[src/rtl/masked_zero_bank.sv]
// Buffered, multi-channel generator of Boolean sharings of zero for masked AES gadgets.
// Fresh randomness is expanded into NUM_SHARES shares per channel and queued in a DEPTH-entry FIFO.
module masked_zero_bank #(
  parameter int NUM_SHARES   = 2,
  parameter int BIT_WIDTH    = 2,
  parameter int NUM_CHANNELS = 1,
  parameter int DEPTH        = 2,
  parameter int COUNT_WIDTH  = 16,
  localparam int NUM_NEEDED  = (NUM_SHARES == 2) ? 1 : ((NUM_SHARES == 3) ? 2 : NUM_SHARES),
  localparam int RAND_W      = NUM_CHANNELS * NUM_NEEDED * BIT_WIDTH,
  localparam int SHARE_W     = NUM_CHANNELS * NUM_SHARES * BIT_WIDTH
) (
  input  logic                   in_clock,
  input  logic                   in_reset,
  input  logic [RAND_W-1:0]      in_random,
  input  logic                   in_random_valid,
  output logic                   out_random_ready,
  input  logic                   in_zero_mode,
  output logic [SHARE_W-1:0]     out_random,
  output logic                   out_valid,
  input  logic                   in_ready,
  output logic [COUNT_WIDTH-1:0] out_count
);

  localparam int PTR_W = (DEPTH > 1) ? $clog2(DEPTH) : 1;
  localparam int OCC_W = $clog2(DEPTH) + 1;
  localparam logic [OCC_W-1:0] OCC_FULL = OCC_W'(DEPTH);
  localparam logic [PTR_W-1:0] PTR_LAST = PTR_W'(DEPTH - 1);

  if (NUM_SHARES < 2 || NUM_SHARES > 8) begin : g_bad_shares
    $fatal(1, "masked_zero_bank: NUM_SHARES must be in 2..8");
  end
  if (DEPTH < 1 || (DEPTH & (DEPTH - 1)) != 0) begin : g_bad_depth
    $fatal(1, "masked_zero_bank: DEPTH must be a power of two >= 1");
  end

  logic [SHARE_W-1:0]     w_share;
  logic [SHARE_W-1:0]     w_wdata;
  logic                   w_push;
  logic                   w_pop;
  logic                   w_not_empty;
  logic [OCC_W-1:0]       r_occ;
  logic [PTR_W-1:0]       r_wr_ptr;
  logic [PTR_W-1:0]       r_rd_ptr;
  logic [COUNT_WIDTH-1:0] r_count;
  logic [SHARE_W-1:0]     r_mem [DEPTH];

  // Share i of channel c; every randomness word appears in exactly two shares, so XOR is zero.
  for (genvar c = 0; c < NUM_CHANNELS; c++) begin : g_ch
    for (genvar i = 0; i < NUM_SHARES; i++) begin : g_sh
      if (NUM_SHARES == 2) begin : g_n2
        assign w_share[(c*NUM_SHARES+i)*BIT_WIDTH +: BIT_WIDTH] =
          in_random[(c*NUM_NEEDED)*BIT_WIDTH +: BIT_WIDTH];
      end else if (NUM_SHARES == 3) begin : g_n3
        if (i < 2) begin : g_direct
          assign w_share[(c*NUM_SHARES+i)*BIT_WIDTH +: BIT_WIDTH] =
            in_random[(c*NUM_NEEDED+i)*BIT_WIDTH +: BIT_WIDTH];
        end else begin : g_sum
          assign w_share[(c*NUM_SHARES+i)*BIT_WIDTH +: BIT_WIDTH] =
            in_random[(c*NUM_NEEDED)*BIT_WIDTH +: BIT_WIDTH] ^
            in_random[(c*NUM_NEEDED+1)*BIT_WIDTH +: BIT_WIDTH];
        end
      end else begin : g_ring
        assign w_share[(c*NUM_SHARES+i)*BIT_WIDTH +: BIT_WIDTH] =
          in_random[(c*NUM_NEEDED+i)*BIT_WIDTH +: BIT_WIDTH] ^
          in_random[(c*NUM_NEEDED+((i+1)%NUM_SHARES))*BIT_WIDTH +: BIT_WIDTH];
      end
    end
  end

  // Both ports: a transfer happens exactly on a cycle where valid and ready are both high.
  // Ready depends only on registered occupancy, so a pop never frees space in the same cycle.
  assign w_not_empty      = (r_occ != '0);
  assign out_random_ready = (r_occ < OCC_FULL);
  assign out_valid        = w_not_empty;
  assign w_push           = in_random_valid && out_random_ready && !in_reset;
  assign w_pop            = w_not_empty && in_ready && !in_reset;
  assign w_wdata          = in_zero_mode ? '0 : w_share;
  assign out_random       = w_not_empty ? r_mem[r_rd_ptr] : '0;
  assign out_count        = r_count;

  always_ff @(posedge in_clock) begin
    if (in_reset) begin
      r_occ    <= '0;
      r_wr_ptr <= '0;
      r_rd_ptr <= '0;
      r_count  <= '0;
    end else begin
      if (w_push) r_wr_ptr <= (r_wr_ptr == PTR_LAST) ? '0 : r_wr_ptr + 1'b1;
      if (w_pop)  r_rd_ptr <= (r_rd_ptr == PTR_LAST) ? '0 : r_rd_ptr + 1'b1;
      case ({w_push, w_pop})
        2'b10:   r_occ <= r_occ + 1'b1;
        2'b01:   r_occ <= r_occ - 1'b1;
        default: r_occ <= r_occ;
      endcase
      if (w_pop && (r_count != '1)) r_count <= r_count + 1'b1;
    end
  end

  // Storage is never cleared; the empty mask on out_random hides stale entries.
  always_ff @(posedge in_clock) begin
    if (w_push) r_mem[r_wr_ptr] <= w_wdata;
  end

endmodule
[config.mk]
export PLATFORM = ihp-sg13g2
export DESIGN_NAME = masked_zero_bank
export DESIGN_NICKNAME = d
export VERILOG_FILES = /design/src/rtl/masked_zero_bank.sv
export SDC_FILE = /design/constraint.sdc
export NUM_CORES = 1
export LEC_CHECK = 0
export ABC_AREA = 1
export BUFFER_PORTS_ARGS = -buffer_cell sg13g2_buf_2
export CAP_MARGIN = 20
export CORE_AREA = 18 18 104 107
export DETAILED_ROUTE_END_ITERATION = 10
export DIE_AREA = 0 0 122 125
export MAX_ROUTING_LAYER = Metal4
export PLACE_DENSITY = 0.58
export REMOVE_ABC_BUFFERS = 1
export SYNTH_ARGS = -nofsm -noshare
export SYNTH_HDL_FRONTEND = slang
export SYNTH_SLANG_ARGS = --single-unit
[constraint.sdc]
create_clock -name in_clock -period 2.24 [get_ports in_clock]
set_clock_uncertainty 0.15 [all_clocks]
set_input_delay 0.224 -clock in_clock [delete_from_list [all_inputs] [get_ports in_clock]]
set_output_delay 0.224 -clock in_clock [all_outputs]
set_load 0.01 [all_outputs]
Word-level counts from Yosys, hierarchy flattened. Memory sizes are Yosys's and may differ from the RTL's. A register that Yosys moved wholly into a read port is not among the register bits. Cells that the tools add are included.

Multiplexer cells: 9. Add/sub/neg operators: 5. Order comparisons: 1. Eq/ne operators: 3. Reductions and logical operators: 8.

Operators by type and width (number): adder 16 x 1 -> 16 bit, second input constant (1); inequality test 16 bit, second input constant (1); two-way mux 4 bit (2); two-way mux 1 bit (6); logical AND 1 bit (5); case mux 2 bit (2 select lines) (1); nonzero test 2 bit (2); adder 1 bit, second input constant (2); adder 2 x 1 -> 2 bit, second input constant (1); == test 2 x 1 -> 1 bit, second input constant (1); == test 2 bit, second input constant (1); < comparator 2 bit, second input constant (1); subtractor 2 x 1 -> 2 bit, second input constant (1); logical NOT 1 bit (1).

Memory bits (writable): 8. Output and inout port bits: 22. Memories kept: 1. Bits in registers: 20.

Memories: r_mem (words 2, bits a word 4, rd ports 1, clocked after memory_dff 1, write ports 1, RTL line 46) `logic [SHARE_W-1:0] r_mem [DEPTH];`.

Logic depth before layout (Yosys ltp).
Word-level depth: 5. Mapped depth: 11.

Worst setup path after synthesis. OpenSTA, ideal clock, no wires.

Kind: register to register. From: reg r_count[0] (netlist: out_count[0]). To: reg r_count[4] (netlist: out_count[4]). Path slack: 0.748 ns. Library setup time: 0.127 ns. Data arrival time: 1.216 ns. Cell stages (with the launch flop): 10. Cell sequence: dfrbpq_1 > nand2_2 > nor3_2 > nand4_1 > nor3_2 > nand4_1 > nand2_2 > buf_8 > nand2_2 > a21oi_2.

Longest elaborated chain between the ends: 2.

Ends and longest elaborated chain: from (decl) (RTL line 45) `logic [COUNT_WIDTH-1:0] r_count;`; from (signal assigned) (RTL line 96) `if (w_pop && (r_count != '1)) r_count <= r_count + 1'b1;`; branches (longest 2 deep; another with adder 16 x 1 -> 16 bit).

Several ways; the timed one is not identified. A chain may end at the register's enable or synchronous reset.

Worst setup path after layout.
From: reg r_count[0] (netlist: out_count[0]). To: reg r_count[0] (netlist: out_count[0]).

The elaborated chain is that of the path after synthesis.

==> flow_metrics.tcl <==
set metrics [dict create \
    drive_gt1_share_pct 23.91 \
    drv_slew 0 \
    period_needed_ns 1.763 \
    ios 29 \
    synth_area_leaders "dfrbpq_1 (49%), nand3_1 (6.8%), inv_1 (5.4%), nor2_1 (4.9%), nand2_1 (4.3%)" \
    switching_power_uw 146.4 \
    tightest_slew_ns 0.2288 \
    setup_viol 0 \
    yosysTopAreaCellShare_pct 48.56 \
    drt_iter0_drc 40 \
    postCtsSetupBuffers 0 \
    cts_hold_buf 0 \
    synthesis.area_um2 2522 \
    endpoint_kind "flop" \
    portBuffers 28 \
    clkTransAtPathRegs_ns 0.05 \
    place_inst 222 \
    clkPwrFrac_pct 20.9 \
    clock_sinks 25 \
    yosysWarnings 1 \
    vias_per_cell 4.778 \
    drc 0 \
    clk_latency_ns 0.19 \
    cts_buffer_depth 2 \
    syn_inst 169 \
    max_cap_violations 0 \
    cp.arrival_ns 1.69 \
    num_vias 1099 \
    syn2layout_area_growth_pct 19.57 \
    tritoncts "built" \
    synth-main-ff-cell "dfrbpq_1" \
    fp.dieW_um 122 \
    ant_nets 0 \
    grt_pass1_wl_um 6732 \
    cts.htree.levels 2 \
    diodes 0 \
    cts-root-buf "buf_4" \
    row_count 23 \
    synth_top_cell_by_area "dfrbpq_1" \
    grt_pass1_vias 1170 \
    nWellTaps 0 \
    use_metal3_pct 6.140 \
    swShare_pct 16.43 \
    crit_buf_inv 1 \
    leakagePower_nw 280.2 \
    grt.metal4_usage_pct 0 \
    critPathRequiredTime_ns 2.16 \
    crit_chain "nand2_2 -> nor3_2 -> nand4_1 -> nor3_2 -> nand4_1 -> nand2_2 -> buf_1 -> nand3_1 -> nand2b_1" \
    fp.dieH_um 125 \
    max_stage_delay_ns 0.24 \
    peakVddDrop_uv 4750 \
    seq_area_frac_synth_pct 48.56 \
    fin_crit_sh_pct 78.72 \
    numCtsBuffers 5 \
    drv_fanout 0 \
    regArea_um2 1225 \
    critical_path.top_delay_family "simple AND/OR/NAND/NOR gates" \
    power_density_nw_per_um2 295.6 \
    grt_busiest_layer "Metal2" \
    relSlewSlack_pct 90.88 \
    status "finished, final reports clean" \
    start_util_pct 33.95 \
    synth.distinct_cells 26 \
    pwr-share-seq_pct 72.0 \
    grt_max_degree 9 \
    gp_congestion 0.5593 \
    final_cells 230 \
    cts_resized 0 \
    cp_max_fo 8 \
    rsz0062_at_grt "false" \
    setup_slack_ns 0.4767 \
    grt_overflow 0 \
    synthTopCellsByCount "dfrbpq_1 (25), inv_1 (25), nand3_1 (19)" \
    ys_ff_latch 25 \
    drtPass1Iterations 4 \
    clock.fmax_ghz 0.5671 \
    grt_util_metal2_pct 9.784 \
    p_comb_share_pct 7.1 \
    crit_slowest_cell "nand4_1" \
    dp_hpwl_um 3351 \
    start_kind "flop" \
    tns_ns 0 \
    avgRoutedWirePerCell_um 18.02 \
    power.total_uw 891.3 \
    multi_input_area_um2 1072 \
    wl_um 4144 \
    avgSynthCellArea_um2 14.92 \
    place_ws_ns 0.4857 \
    gr-usage-all-layers_pct 5.370 \
    hp-class "input port to flop" \
    finalHoldViolations 0 \
    p_int_uw 744.6 \
    worst-setup-path-type "flop to flop" \
    antenna_found_initial 0 \
    num-fill-cells 493 \
    coreArea_um2 7428 \
    fin_nets 236 \
    dieArea_um2 15250 \
]
[routing by layer]
metal | wire length, um | share of wire, %
Metal5 | 0 | 0
Metal4 | 54 | 1.3
Metal3 | 1716 | 41
Metal2 | 2374 | 57
[sequential cells by signal (all words and copies together), names as in the netlist, named ones only]
signal and count:
r_rd_ptr 1, r_occ 2, r_wr_ptr 1, r_mem 4, out_count 16
[power groups by stage]
stage	registers [mW]	clock network, mW	logic (mW)
final	0.642	0.187	0.0629
after detailed placement	0.651	0	0.0633
after global placement	0.650	0	0.0631
after global routing	0.642	0.212	0.0718
after CTS	0.641	0.198	0.0637
after floorplan	0.650	0	0.0383
[worst register-to-register path, stage delays in order, from the launching register on]
cell      delay (ns)
dfrbpq_1        0.23
nand2_2         0.10
nor3_2          0.14
nand4_1         0.24
nor3_2          0.13
nand4_1         0.17
nand2_2         0.12
buf_1           0.20
nand3_1         0.11
nand2b_1        0.06
[logic make-up (layout without fill, tap and decap cells)]
logic type	count (synthesis)	in the layout	share of synthesized area [%]
simple gates	83	83	29.35
buf+inv	32	69	8.633
flops	25	25	48.56
compound gates	21	21	9.135
xor+xnor	7	7	4.029
other cells	1	25	0.2878
[final timing paths]
check | start | to | slack, ns | cells after the start
setup / recovery | out_count[0] | out_count[0] | 0.48 | 9
hold / removal | in_random[0] | r_mem[0][2] | 0.06 | 3
setup reg to reg | out_count[0] | out_count[0] | 0.48 | 9
hold reg to reg | r_mem[1][1] | r_mem[1][1] | 0.15 | 2
[cells in the final DEF (no fill, tap or decap), types with 2 or more instances in the layout]
| master | n |
|---|---|
| xor2_1 | 2 |
| inv_1 | 28 |
| a21oi_1 | 7 |
| a21oi_2 | 6 |
| buf_4 | 5 |
| xnor2_1 | 5 |
| nor2b_1 | 8 |
| nor2_1 | 17 |
| buf_1 | 7 |
| buf_2 | 28 |
| nand2_1 | 15 |
| nand4_1 | 2 |
| nor3_1 | 4 |
| nand3_1 | 19 |
| nand2b_1 | 2 |
| nor3_2 | 2 |
| tiehi | 25 |
| o21ai_1 | 6 |
| nor2b_2 | 2 |
| dfrbpq_1 | 25 |
| nand2_2 | 10 |
[layout make-up]
| cell class | count | area share, % |
|---|---|---|
| clock inverters | 3 | 0.5415 |
| tie cells | 25 | 6.017 |
| clock buffers | 5 | 2.407 |
| repair buffers | 35 | 10.11 |
| inverters | 26 | 4.753 |
| flip-flops and latches | 25 | 40.61 |
| multi-input cells | 111 | 35.56 |
[per-stage QoR]
step,instance area (um2),hold slack (ns),util (%)
6_report,3016,0.06235,40.60
5_1_grt,3016,0.05591,40.60
4_1_cts,3016,0.05598,40.60
3_5_place_dp,2927,0.1437,39.40
3_3_place_gp,2927,0.1417,39.40
2_1_floorplan,2622,0.1239,-
(Power assumes the default switching activity.)
